## src/rtl/nivel_control.sv

```systemverilog
// nivel_control: game-progress controller for the frog game.
// Tracks level, lives and goal crossings, and emits a one-cycle load pulse
// (NCT_CN_OUT) whenever the vehicle-level stage must reload its patterns.
// Optional feature: define NIVEL_CONTROL_BONUS_LIFE_EN to grant one extra
// life (saturating) on every level advance.
module nivel_control #(
    parameter int DATAWIDTH_NVL   = 2,
    parameter int DATAWIDTH_LIVES = 2,
    parameter int LIVES_INIT      = 3,
    parameter int CROSS_PER_LEVEL = 4
) (
    input  logic                       NCT_CLOCK,
    input  logic                       NCT_RESET,
    input  logic                       NCT_START_IN,
    input  logic                       NCT_WIN_IN,
    input  logic                       NCT_CRASH_IN,
    output logic [DATAWIDTH_NVL-1:0]   NCT_NV_OUT,
    output logic                       NCT_CN_OUT,
    output logic [DATAWIDTH_LIVES-1:0] NCT_LIVES_OUT,
    output logic [3:0]                 NCT_CROSS_OUT,
    output logic                       NCT_OVER_OUT,
    output logic                       NCT_DONE_OUT
);

    typedef enum logic [2:0] {
        IDLE,
        LOAD,
        PLAY,
        OVER,
        DONE
    } state_t;

    localparam logic [DATAWIDTH_NVL-1:0]   LEVEL_MAX  = DATAWIDTH_NVL'(3);
    localparam logic [DATAWIDTH_LIVES-1:0] LIVES_ONE  = DATAWIDTH_LIVES'(1);
    localparam logic [DATAWIDTH_LIVES-1:0] LIVES_LOAD = DATAWIDTH_LIVES'(LIVES_INIT);
    localparam logic [3:0]                 CROSS_LAST = 4'(CROSS_PER_LEVEL - 1);
`ifdef NIVEL_CONTROL_BONUS_LIFE_EN
    localparam logic [DATAWIDTH_LIVES-1:0] LIVES_MAX  = {DATAWIDTH_LIVES{1'b1}};
`endif

    state_t                     state_q, state_d;
    logic [DATAWIDTH_NVL-1:0]   level_q, level_d;
    logic [DATAWIDTH_LIVES-1:0] lives_q, lives_d;
    logic [3:0]                 cross_q, cross_d;
    logic                       cn_q, over_q, done_q;
    logic                       start_prev_q;
    logic                       start_edge;

    // A press counts only on a 0->1 transition of the button level.
    assign start_edge = NCT_START_IN & ~start_prev_q;

    // Next-state and next-datapath decisions for the game FSM.
    always_comb begin
        // NOTE: every signal written here gets a default first so no path
        // leaves it unassigned, which would otherwise infer a latch.
        state_d = state_q;
        level_d = level_q;
        lives_d = lives_q;
        cross_d = cross_q;

        unique case (state_q)
            IDLE, OVER, DONE: begin
                if (start_edge) begin
                    state_d = LOAD;
                    level_d = '0;
                    lives_d = LIVES_LOAD;
                    cross_d = '0;
                end
            end

            // Reload lasts a single cycle; inputs are ignored here.
            LOAD: state_d = PLAY;

            PLAY: begin
                // Crash wins over a coincident goal pulse.
                if (NCT_CRASH_IN) begin
                    if (lives_q > LIVES_ONE) begin
                        lives_d = lives_q - LIVES_ONE;
                        state_d = LOAD;
                    end else begin
                        lives_d = '0;
                        state_d = OVER;
                    end
                end else if (NCT_WIN_IN) begin
                    if (cross_q < CROSS_LAST) begin
                        cross_d = cross_q + 4'd1;
                    end else if (level_q < LEVEL_MAX) begin
                        level_d = level_q + DATAWIDTH_NVL'(1);
                        cross_d = '0;
                        state_d = LOAD;
`ifdef NIVEL_CONTROL_BONUS_LIFE_EN
                        if (lives_q != LIVES_MAX) begin
                            lives_d = lives_q + LIVES_ONE;
                        end
`endif
                    end else begin
                        state_d = DONE;
                    end
                end
            end

            default: state_d = IDLE;
        endcase
    end

    // State and registered-output update; synchronous active-low reset.
    always_ff @(posedge NCT_CLOCK) begin
        // NOTE: sequential state uses non-blocking assignments so every
        // register samples the pre-edge values, independent of statement order.
        if (!NCT_RESET) begin
            state_q      <= IDLE;
            level_q      <= '0;
            lives_q      <= LIVES_LOAD;
            cross_q      <= '0;
            cn_q         <= 1'b0;
            over_q       <= 1'b0;
            done_q       <= 1'b0;
            // A button held through reset must be released before it counts.
            start_prev_q <= 1'b1;
        end else begin
            state_q      <= state_d;
            level_q      <= level_d;
            lives_q      <= lives_d;
            cross_q      <= cross_d;
            cn_q         <= (state_d == LOAD);
            over_q       <= (state_d == OVER);
            done_q       <= (state_d == DONE);
            start_prev_q <= NCT_START_IN;
        end
    end

    assign NCT_NV_OUT    = level_q;
    assign NCT_CN_OUT    = cn_q;
    assign NCT_LIVES_OUT = lives_q;
    assign NCT_CROSS_OUT = cross_q;
    assign NCT_OVER_OUT  = over_q;
    assign NCT_DONE_OUT  = done_q;

endmodule
```

## config.mk

```make
export PLATFORM = ihp-sg13g2
export DESIGN_NAME = nivel_control
export DESIGN_NICKNAME = d
export VERILOG_FILES = /design/src/rtl/nivel_control.sv
export SDC_FILE = /design/constraint.sdc
export NUM_CORES = 1
export LEC_CHECK = 0
export BUFFER_PORTS_ARGS = -buffer_cell sg13g2_buf_2
export CAP_MARGIN = 30
export CELL_PAD_IN_SITES_DETAIL_PLACEMENT = 2
export CELL_PAD_IN_SITES_GLOBAL_PLACEMENT = 2
export CORE_AREA = 25 25 88 91
export CTS_CLUSTER_SIZE = 8
export DETAILED_ROUTE_END_ITERATION = 10
export DIE_AREA = 0 0 113 116
export PLACE_DENSITY_LB_ADDON = 0.1
export RECOVER_POWER = 50
export SLEW_MARGIN = 20
export SYNTH_ARGS = -nofsm -noshare
export SYNTH_HDL_FRONTEND = slang
export SYNTH_SLANG_ARGS = --single-unit
```

## constraint.sdc

```tcl
create_clock -name NCT_CLOCK -period 1.9 [get_ports NCT_CLOCK]
set_input_delay 0.095 -clock NCT_CLOCK [delete_from_list [all_inputs] [get_ports NCT_CLOCK]]
set_output_delay 0.095 -clock NCT_CLOCK [all_outputs]
set_load 0.02 [all_outputs]
```

==> results of run 1 <==
==> layout make-up <==
type / count / area share (%)
sequential: 12 / 42.63
clock buffer: 3 / 1.974
inverter: 4 / 1.579
tie: 14 / 7.368
timing repair buffer: 14 / 7.763
multi-input combinational: 54 / 38.68
==> logic make-up after synthesis <==
family                 share of synthesized area (%)
and+or+nand+nor                                31.35
AOI/OAI and AO/OA                              12.07
buffers and inverters                          4.282
DFF                                            49.55
other                                          1.223
muxes                                          1.529
==> critical path, cell delays in order (launching register included) <==
cell	delay, ps
dfrbpq_1	290
nand3b_1	160
a21oi_1	130
a21o_1	100
a21o_1	130
nor2b_1	100
==> cells in the final DEF, fill, tap and decap left out, drive strengths merged <==
cell type  synthesis  layout
inv                4       4
nand4              2       2
a21o               3       3
dfrbpq            12      12
nor2               5       5
o21ai              4       4
nor2b              6       6
buf                3      17
and2               3       3
mux2               1       1
a21oi              4       4
tielo              1       2
nand2b             5       5
or2                1       1
tiehi              1      12
nand2              8       8
or3                1       1
and3               1       1
a22oi              3       3
nand3b             3       3
nor3               1       1
nand3              3       3
==> worst max path at each step <==
stage | startpoint | to | slack (ps) | cells after the start
final | state_q[0] | NCT_OVER_OUT | 860 | 5
after global routing | state_q[0] | NCT_OVER_OUT | 730 | 5
after CTS | state_q[0] | NCT_OVER_OUT | 850 | 5
after detailed placement | state_q[0] | NCT_OVER_OUT | 880 | 5
after global placement | NCT_CROSS_OUT[0] | NCT_NV_OUT[0] | 900 | 5
after floorplan | NCT_CROSS_OUT[0] | NCT_NV_OUT[0] | 970 | 5
==> through the flow <==
stage | setup slack [ps] | utilization [%] | std cells | area (um2)
2_1_floorplan | 972.2 | - | 87 | 1274
3_3_place_gp | 897.2 | 34.16 | 98 | 1370
3_5_place_dp | 881.7 | 34.16 | 98 | 1370
4_1_cts | 849.7 | 34.84 | 101 | 1397
5_1_grt | 729.2 | 34.39 | 101 | 1379
6_report | 863.0 | 34.39 | 101 | 1379
==> power groups by stage <==
| stage | clock network [W] | registers, W | logic (W) |
|---|---|---|---|
| 5_1_grt | 0.000102 | 0.000338 | 0.0000358 |
| 3_3_place_gp | 0 | 0.000346 | 0.0000317 |
| 2_1_floorplan | 0 | 0.000346 | 0.0000227 |
| 4_1_cts | 0.0000907 | 0.000338 | 0.0000320 |
| 6_report | 0.0000857 | 0.000339 | 0.0000313 |
| 3_5_place_dp | 0 | 0.000346 | 0.0000319 |
==> flip-flops by register name, indices dropped and copies added (netlist names) <==
signal,count
NCT_LIVES_OUT,2
NCT_NV_OUT,2
NCT_CROSS_OUT,2
state_q,2
NCT_DONE_OUT,1
NCT_OVER_OUT,1
start_prev_q,1
NCT_CN_OUT,1
==> synth_stat cells, drive strengths merged <==
library cell,count
nor2,5
or3,1
mux2,1
a21oi,4
nor2b,6
nand4,2
nand3,3
tiehi,1
buf,3
or2,1
dfrbpq,12
nor3,1
o21ai,4
nand3b,3
a22oi,3
and2,3
a21o,3
nand2,8
tielo,1
inv,4
nand2b,5
and3,1
==> metal layers <==
layer   track usage (%)  up-vias
Metal1                -      301
Metal2            6.927      231
Metal3            4.311        4
Metal4                0        0
Metal5                0        -
==> results.ini, run 1 <==
[status]
outcome=finished clean

[clocking]
htree_levels=1
clk_pin_slew_ps=70
cts_setup_buffers=0
tritoncts=built
cts.path.max_buffers=2
clock_latency_ps=170
cts_buffers=3
cts.sinks=12
cts_hold_buf=0
cts-root-buf=buf_2
cts.repair.resized=0

[route]
vias=536
top_layer=Metal4
wl_per_cell_um=23.68
vias_per_cell=5.307
drt_first_pass_iters=4
drc=0
dr_wl_metal4_um=6
routed_wl_um=2392
ant_nets=0
drtIter0Drc=48
wl_metal3_um=1069
wl_metal2_um=1316

[yosys]
postSynthCellCount=75
syn_area_um2=1187
ys.warnings.count=1
synthTopCellsByArea=dfrbpq_1 (50%), nand2_1 (4.9%), nor2b_1 (3.8%)
synth-seq-cells=12
synth_area_leader_cell=dfrbpq_1
synth_top_cell_area_share_pct=49.55
synth_cell_types=26
ys_seq_area_share_pct=49.55
syn_avg_cell_area_um2=15.82

[place]
portBuffers=13
dp_hpwl_um=2011
gp_congestion=0.4847

[sta]
worst_pin_slew_ps=177.2
setup_viol=0
finalHoldWorstSlack_ps=83.71
tns_ps=0
drv_fanout=0
rsz0062_at_grt=no
maxSlewViolCount=0
clock.fmax_mhz=964.3
min_period_ps=1037
final-hold-violation-count=0
fin_crit_sh_pct=54.58
finalClockSkew_ps=2.966
slew_headroom_pct=92.93

[critical_path]
required_ps=1950
regToRegEndpoint=NCT_OVER_OUT
critPathCaptureType=register
setup.worst_path.class=register to register
crit_path_start_kind=register
reg2reg_setup_slack_ps=860
worst_r2r_path_depth=5
worstPathMaxFanout=8
crit_arrival_ps=1090
r2r-start=state_q[0]

[power_and_ir_drop]
leakagePower_nw=161.0
p_int_w=0.0003802
power_frac_clock_pct=18.8
powerDensity_nw_per_um2=330.5
max-vdd-ir-drop_uv=1908
p_sw_w=0.00007536
p_sw_share_pct=16.54
finalPower_w=0.0004557
p_comb_share_pct=6.9
p_seq_share_pct=74.3

[finish]
diodes=0
num-nets-final=108
nFillCells=304
multiInputGateArea_um2=533.4
syn_to_final_growth_pct=16.21
drive_above_1_share_pct=9.901
regArea_um2=587.9

[grt]
grt_pass1_wl_um=3902
grt_overflow=0
grt_pass1_vias=599
antenna_found_initial=0
grt_max_degree=9
track_usage_pct=2.748

[hold_path]
hold_end=start_prev_q
hp-class=input port to register
min_from=NCT_START_IN
min_path_cells=2

[floorplanning]
die_width_um=113
placeableCoreArea_um2=4010
tap_cells=0
start_util_pct=29.59
row_count=17
die_y_um=116
pin_count=16
die_area_um2=13110

[flow_run]
drv_cap=0

Power figures use the tool's default switching activity.
==> run 2: changes to the inputs <==
--- a/config.mk
+++ b/config.mk
@@ -9,10 +9,10 @@
 export CAP_MARGIN = 30
 export CELL_PAD_IN_SITES_DETAIL_PLACEMENT = 2
 export CELL_PAD_IN_SITES_GLOBAL_PLACEMENT = 2
-export CORE_AREA = 25 25 88 91
+export CORE_MARGIN = 25
+export CORE_UTILIZATION = 30
 export CTS_CLUSTER_SIZE = 8
 export DETAILED_ROUTE_END_ITERATION = 10
-export DIE_AREA = 0 0 113 116
 export PLACE_DENSITY_LB_ADDON = 0.1
 export RECOVER_POWER = 50
 export SLEW_MARGIN = 20
==> constraint.sdc (replaced) <==
create_clock -name NCT_CLOCK -period 0.9 [get_ports NCT_CLOCK]
set_input_delay 0.045 -clock NCT_CLOCK [delete_from_list [all_inputs] [get_ports NCT_CLOCK]]
set_output_delay 0.045 -clock NCT_CLOCK [all_outputs]
set_load 0.02 [all_outputs]
==> run 2 against run 1 <==
The flow now finishes with violations (setup timing). Combinational power increased to 2.7 times the previous value. Clock skew increased by 3.3 ps. Clock-buffer cell count increased by 1. Via count increased by 19%. Global-route usage increased by 0.64 points. Sequential power increased by 110%. Critical path depth unchanged. Routed wire length increased by 21%. Sequential share of layout area decreased by 6.0 points. Non-clock buffer count increased by 25. Die area decreased by 2.8%.
==> results.ini, run 2 (synthesized netlist as in run 1, its figures left out) <==
[sta]
final-hold-violation-count=0
finalHoldWorstSlack_ps=33.05
slew_headroom_pct=93.20
finalClockSkew_ps=6.250
rsz0062_at_grt=yes
fin_crit_sh_pct=104.8
drv_fanout=0
tns_ps=-114.0
worst_pin_slew_ps=170.5
clock.fmax_mhz=1060
min_period_ps=943.6
worst_slack_ps=-43.62
setup_viol=4
maxSlewViolCount=0

[place]
dp_hpwl_um=2184
place_ws_ps=-41.97
portBuffers=13
postPlaceCellArea_um2=1481
gp_congestion=0.4883

[route]
ant_nets=0
drt_first_pass_iters=4
vias=637
wl_per_cell_um=22.75
drc=0
routed_wl_um=2889
vias_per_cell=5.016
drtIter0Drc=22

[floorplanning]
die_area_um2=12740
placeableCoreArea_um2=3774
pin_count=16
tap_cells=0
die_width_um=112.9
start_util_pct=31.44
row_count=16
die_y_um=112.9

[clocking]
cts_hold_buf=0
cts_buffers=3
clk_pin_slew_ps=80
htree_levels=1
cts.sinks=12
clock_latency_ps=180
cts-root-buf=buf_2
tritoncts=built
cts.path.max_buffers=2

[finish]
mostFrequentLayoutCells=buf_1 (28), buf_2 (15), tiehi (12)
postLayoutCellArea_um2=1629
diodes=0
drive_above_1_share_pct=25.98
num-nets-final=133
final_common_cell=buf_1
syn_to_final_growth_pct=37.31

[critical_path]
crit_arrival_ps=1000
crit_path_start_kind=register
crit_slowest_cell=dfrbpq_2
worstPathMaxFanout=6
crit_chain=or2_1, a21oi_2, a21o_1, a21o_1, nor2b_2
path_common_cell=a21o_1
critPathCaptureType=register
required_ps=950
cpPeakStageDelay_ps=220
setup.worst_path.class=register to register

[flow_run]
drv_cap=0

[power_and_ir_drop]
powerDensity_nw_per_um2=612.8
max-vdd-ir-drop_uv=4410
finalPower_w=0.0009984
leakagePower_nw=132.4

[grt]
antenna_found_initial=0
grt_pass1_wl_um=4622
use_metal3_pct=5.206
grt_overflow=0
metal2_usage_pct=8.767
track_usage_pct=3.385
grt_max_degree=8
grt_pass1_vias=680
grt_busiest_layer=Metal2
gr-usage-metal4_pct=0

[status]
outcome=complete, but fails checks
failed_checks=setup timing

[hold_path]
hp-class=input port to register

[run 2: timing repair]
action,in CTS,in global routing
setup buffers,8,3
endpoints found under the setup margin,8,11
pin swaps,5,9
resized for setup,5,7
[run 2: final cells by class]
class | count | area, um2
clock buffers | 4 | 34.47
fillers | 282 | 2145
inverters | 4 | 21.77
multi-input cells | 54 | 569.7
flip-flops and latches | 12 | 596.9
tie cells | 14 | 101.6
repair buffers | 39 | 304.8
[run 2: path summary, 6_finish.rpt]
path	from	endpoint	slack [ps]	cells after the start
worst min register to register	NCT_LIVES_OUT[0]	NCT_LIVES_OUT[0]	360	2
worst min-delay path	NCT_START_IN	start_prev_q	30	2
worst max register to register	state_q[1]	NCT_OVER_OUT	-40	5
worst max-delay path	state_q[1]	NCT_OVER_OUT	-40	5
[run 2: power by group]
group / switching, W / internal, W / total (W)
Clock: 0.000118 / 0.0000793 / 0.000198
Combinational: 0.0000493 / 0.0000361 / 0.0000854
Sequential: 0.00000417 / 0.000711 / 0.000715
Total: 0.000172 / 0.000826 / 0.000998
[run 2: metal layers]
layer | wire [um] | vias to the layer above | part of all wire (%)
Metal3 | 1275 | 10 | 44
Metal5 | 0 | - | 0
Metal1 | - | 349 | -
Metal4 | 48 | 0 | 1.7
Metal2 | 1564 | 278 | 54
[run 2: critical path: cells and delay by family, from the launching register on]
family | cells | cell delay, ps
simple gates | 2 | 270
flops | 1 | 220
compound gates | 3 | 330
[run 2: through the flow]
stage / util, % / std cells
floorplan: - / 87
global placement: 39.23 / 112
detailed placement: 39.23 / 112
CTS: 42.07 / 124
global route: 43.17 / 127
finish: 43.17 / 127
==> run 3: changes to the inputs <==
--- a/config.mk
+++ b/config.mk
@@ -10,7 +10,7 @@
 export CELL_PAD_IN_SITES_DETAIL_PLACEMENT = 2
 export CELL_PAD_IN_SITES_GLOBAL_PLACEMENT = 2
 export CORE_MARGIN = 25
-export CORE_UTILIZATION = 30
+export CORE_UTILIZATION = 25
 export CTS_CLUSTER_SIZE = 8
 export DETAILED_ROUTE_END_ITERATION = 10
 export PLACE_DENSITY_LB_ADDON = 0.1
==> run 3 against run 2 <==
The run still ends with setup timing unresolved. Routed wire length decreased by 1.8%. Register-to-register slack improved by 20 ps. Cell count unchanged. Final area increased by 0.22%. Sequential share of layout area increased by 0.14 points.
==> results.ini, run 3 (synthesized netlist as in run 1, its figures left out) <==
[critical_path]
regToRegEndpoint=NCT_OVER_OUT
crit_arrival_ps=970
crit_start=NCT_DONE_OUT
r2r-start=NCT_DONE_OUT
critPathCaptureType=register
worst_r2r_path_depth=5
crit_end=NCT_OVER_OUT
reg2reg_setup_slack_ps=-30
required_ps=950
crit_path_start_kind=register
worstPathMaxFanout=5
setup.worst_path.class=register to register

[place]
dp_hpwl_um=2228
place_ws_ps=-46.28
numPlacedInstances=112
gp_congestion=0.4878
portBuffers=13

[status]
failed_checks=setup timing
outcome=complete, but fails checks

[hold_path]
min_path_cells=2
hp-class=input port to register

[power_and_ir_drop]
leakagePower_nw=170.0
finalPower_w=0.0009934
max-vdd-ir-drop_uv=3275
powerDensity_nw_per_um2=608.3

[sta]
slew_headroom_pct=94.58
clock.fmax_mhz=1079
tns_ps=-49.91
finalClockSkew_ps=7.245
worst_slack_ps=-26.46
maxSlewViolCount=0
worst_pin_slew_ps=135.8
drv_fanout=0
finalHoldWorstSlack_ps=29.45
final-hold-violation-count=0
min_period_ps=926.5
rsz0062_at_grt=yes
fin_crit_sh_pct=102.9
setup_viol=3

[clocking]
clk_pin_slew_ps=80
clock_latency_ps=180
tritoncts=built
cts_buffers=3
cts-root-buf=buf_2
cts_hold_buf=0
htree_levels=1
cts.sinks=12
cts.path.max_buffers=2

[floorplanning]
tap_cells=0
die_y_um=118.9
row_count=17
placeableCoreArea_um2=4380
die_width_um=118.9
die_area_um2=14140
start_util_pct=27.09
pin_count=16

[route]
drc=0
dr_wl_metal4_um=16
vias_per_cell=4.866
vias=618
routed_wl_um=2838
drt_first_pass_iters=3
wl_metal2_um=1554
wl_per_cell_um=22.35
ant_nets=0
drtIter0Drc=30
wl_metal3_um=1266

[grt]
grt_pass1_wl_um=4608
grt_pass1_vias=729
grt_overflow=0
track_usage_pct=2.963
grt_max_degree=8
antenna_found_initial=0

[flow_run]
drv_cap=0

[finish]
syn_to_final_growth_pct=37.61
layout.cells.non_filler=127
drive_above_1_share_pct=28.35
nFillCells=331
final_common_cell=buf_1
mostFrequentLayoutCells=buf_1 (27), buf_2 (16), tiehi (12)
diodes=0
num-nets-final=133

-- run 3: worst max-delay path, stage by stage (launching register included) --
cell      delay, ps
dfrbpq_2        220
nand2b_2        160
nor2b_2          80
a21o_1          120
a21o_1          120
nor2b_1         110
-- run 3: repair_timing --
item / in CTS / in global routing
endpoints found under the setup margin: 8 / 10
gates resized for setup: 7 / 9
setup buffers: 5 / 8
pin swaps: 7 / 12
-- run 3: how the worst min path moves through the flow --
stage / to / slack, ps / from
after floorplan: start_prev_q / 140 / NCT_START_IN
after global placement: start_prev_q / 220 / NCT_START_IN
after detailed placement: start_prev_q / 230 / NCT_START_IN
after CTS: start_prev_q / 30 / NCT_START_IN
after global routing: start_prev_q / 10 / NCT_START_IN
final: start_prev_q / 30 / NCT_START_IN
-- run 3: stage by stage --
stage | util (%) | instance area (um2)
after floorplan | - | 1279
after global routing | 37.28 | 1633
final | 37.28 | 1633
after CTS | 35.92 | 1573
after global placement | 33.76 | 1479
after detailed placement | 33.76 | 1479
-- run 3: routing by layer --
metal	global-route usage [%]	up-vias	share of wire, %
Metal1	-	350	-
Metal2	7.012	266	55
Metal3	5.050	2	45
Metal4	0	0	0.56
Metal5	0	-	0
-- run 3: final cells by class --
type / instances / area, um2 / share of cell area (%)
clock buffers: 4 / 34.47 / 2.111
inverters: 4 / 21.77 / 1.333
multi-input cells: 54 / 567.9 / 34.78
flip-flops and latches: 12 / 600.6 / 36.78
tie cells: 14 / 101.6 / 6.222
repair buffers: 39 / 306.6 / 18.78
-- run 3: power by group --
group	total [W]	internal, W	switching, W
sequential	0.000716	0.000711	0.00000436
combinational	0.0000814	0.0000337	0.0000477
clock	0.000196	0.0000793	0.000117
total	0.000993	0.000824	0.000169
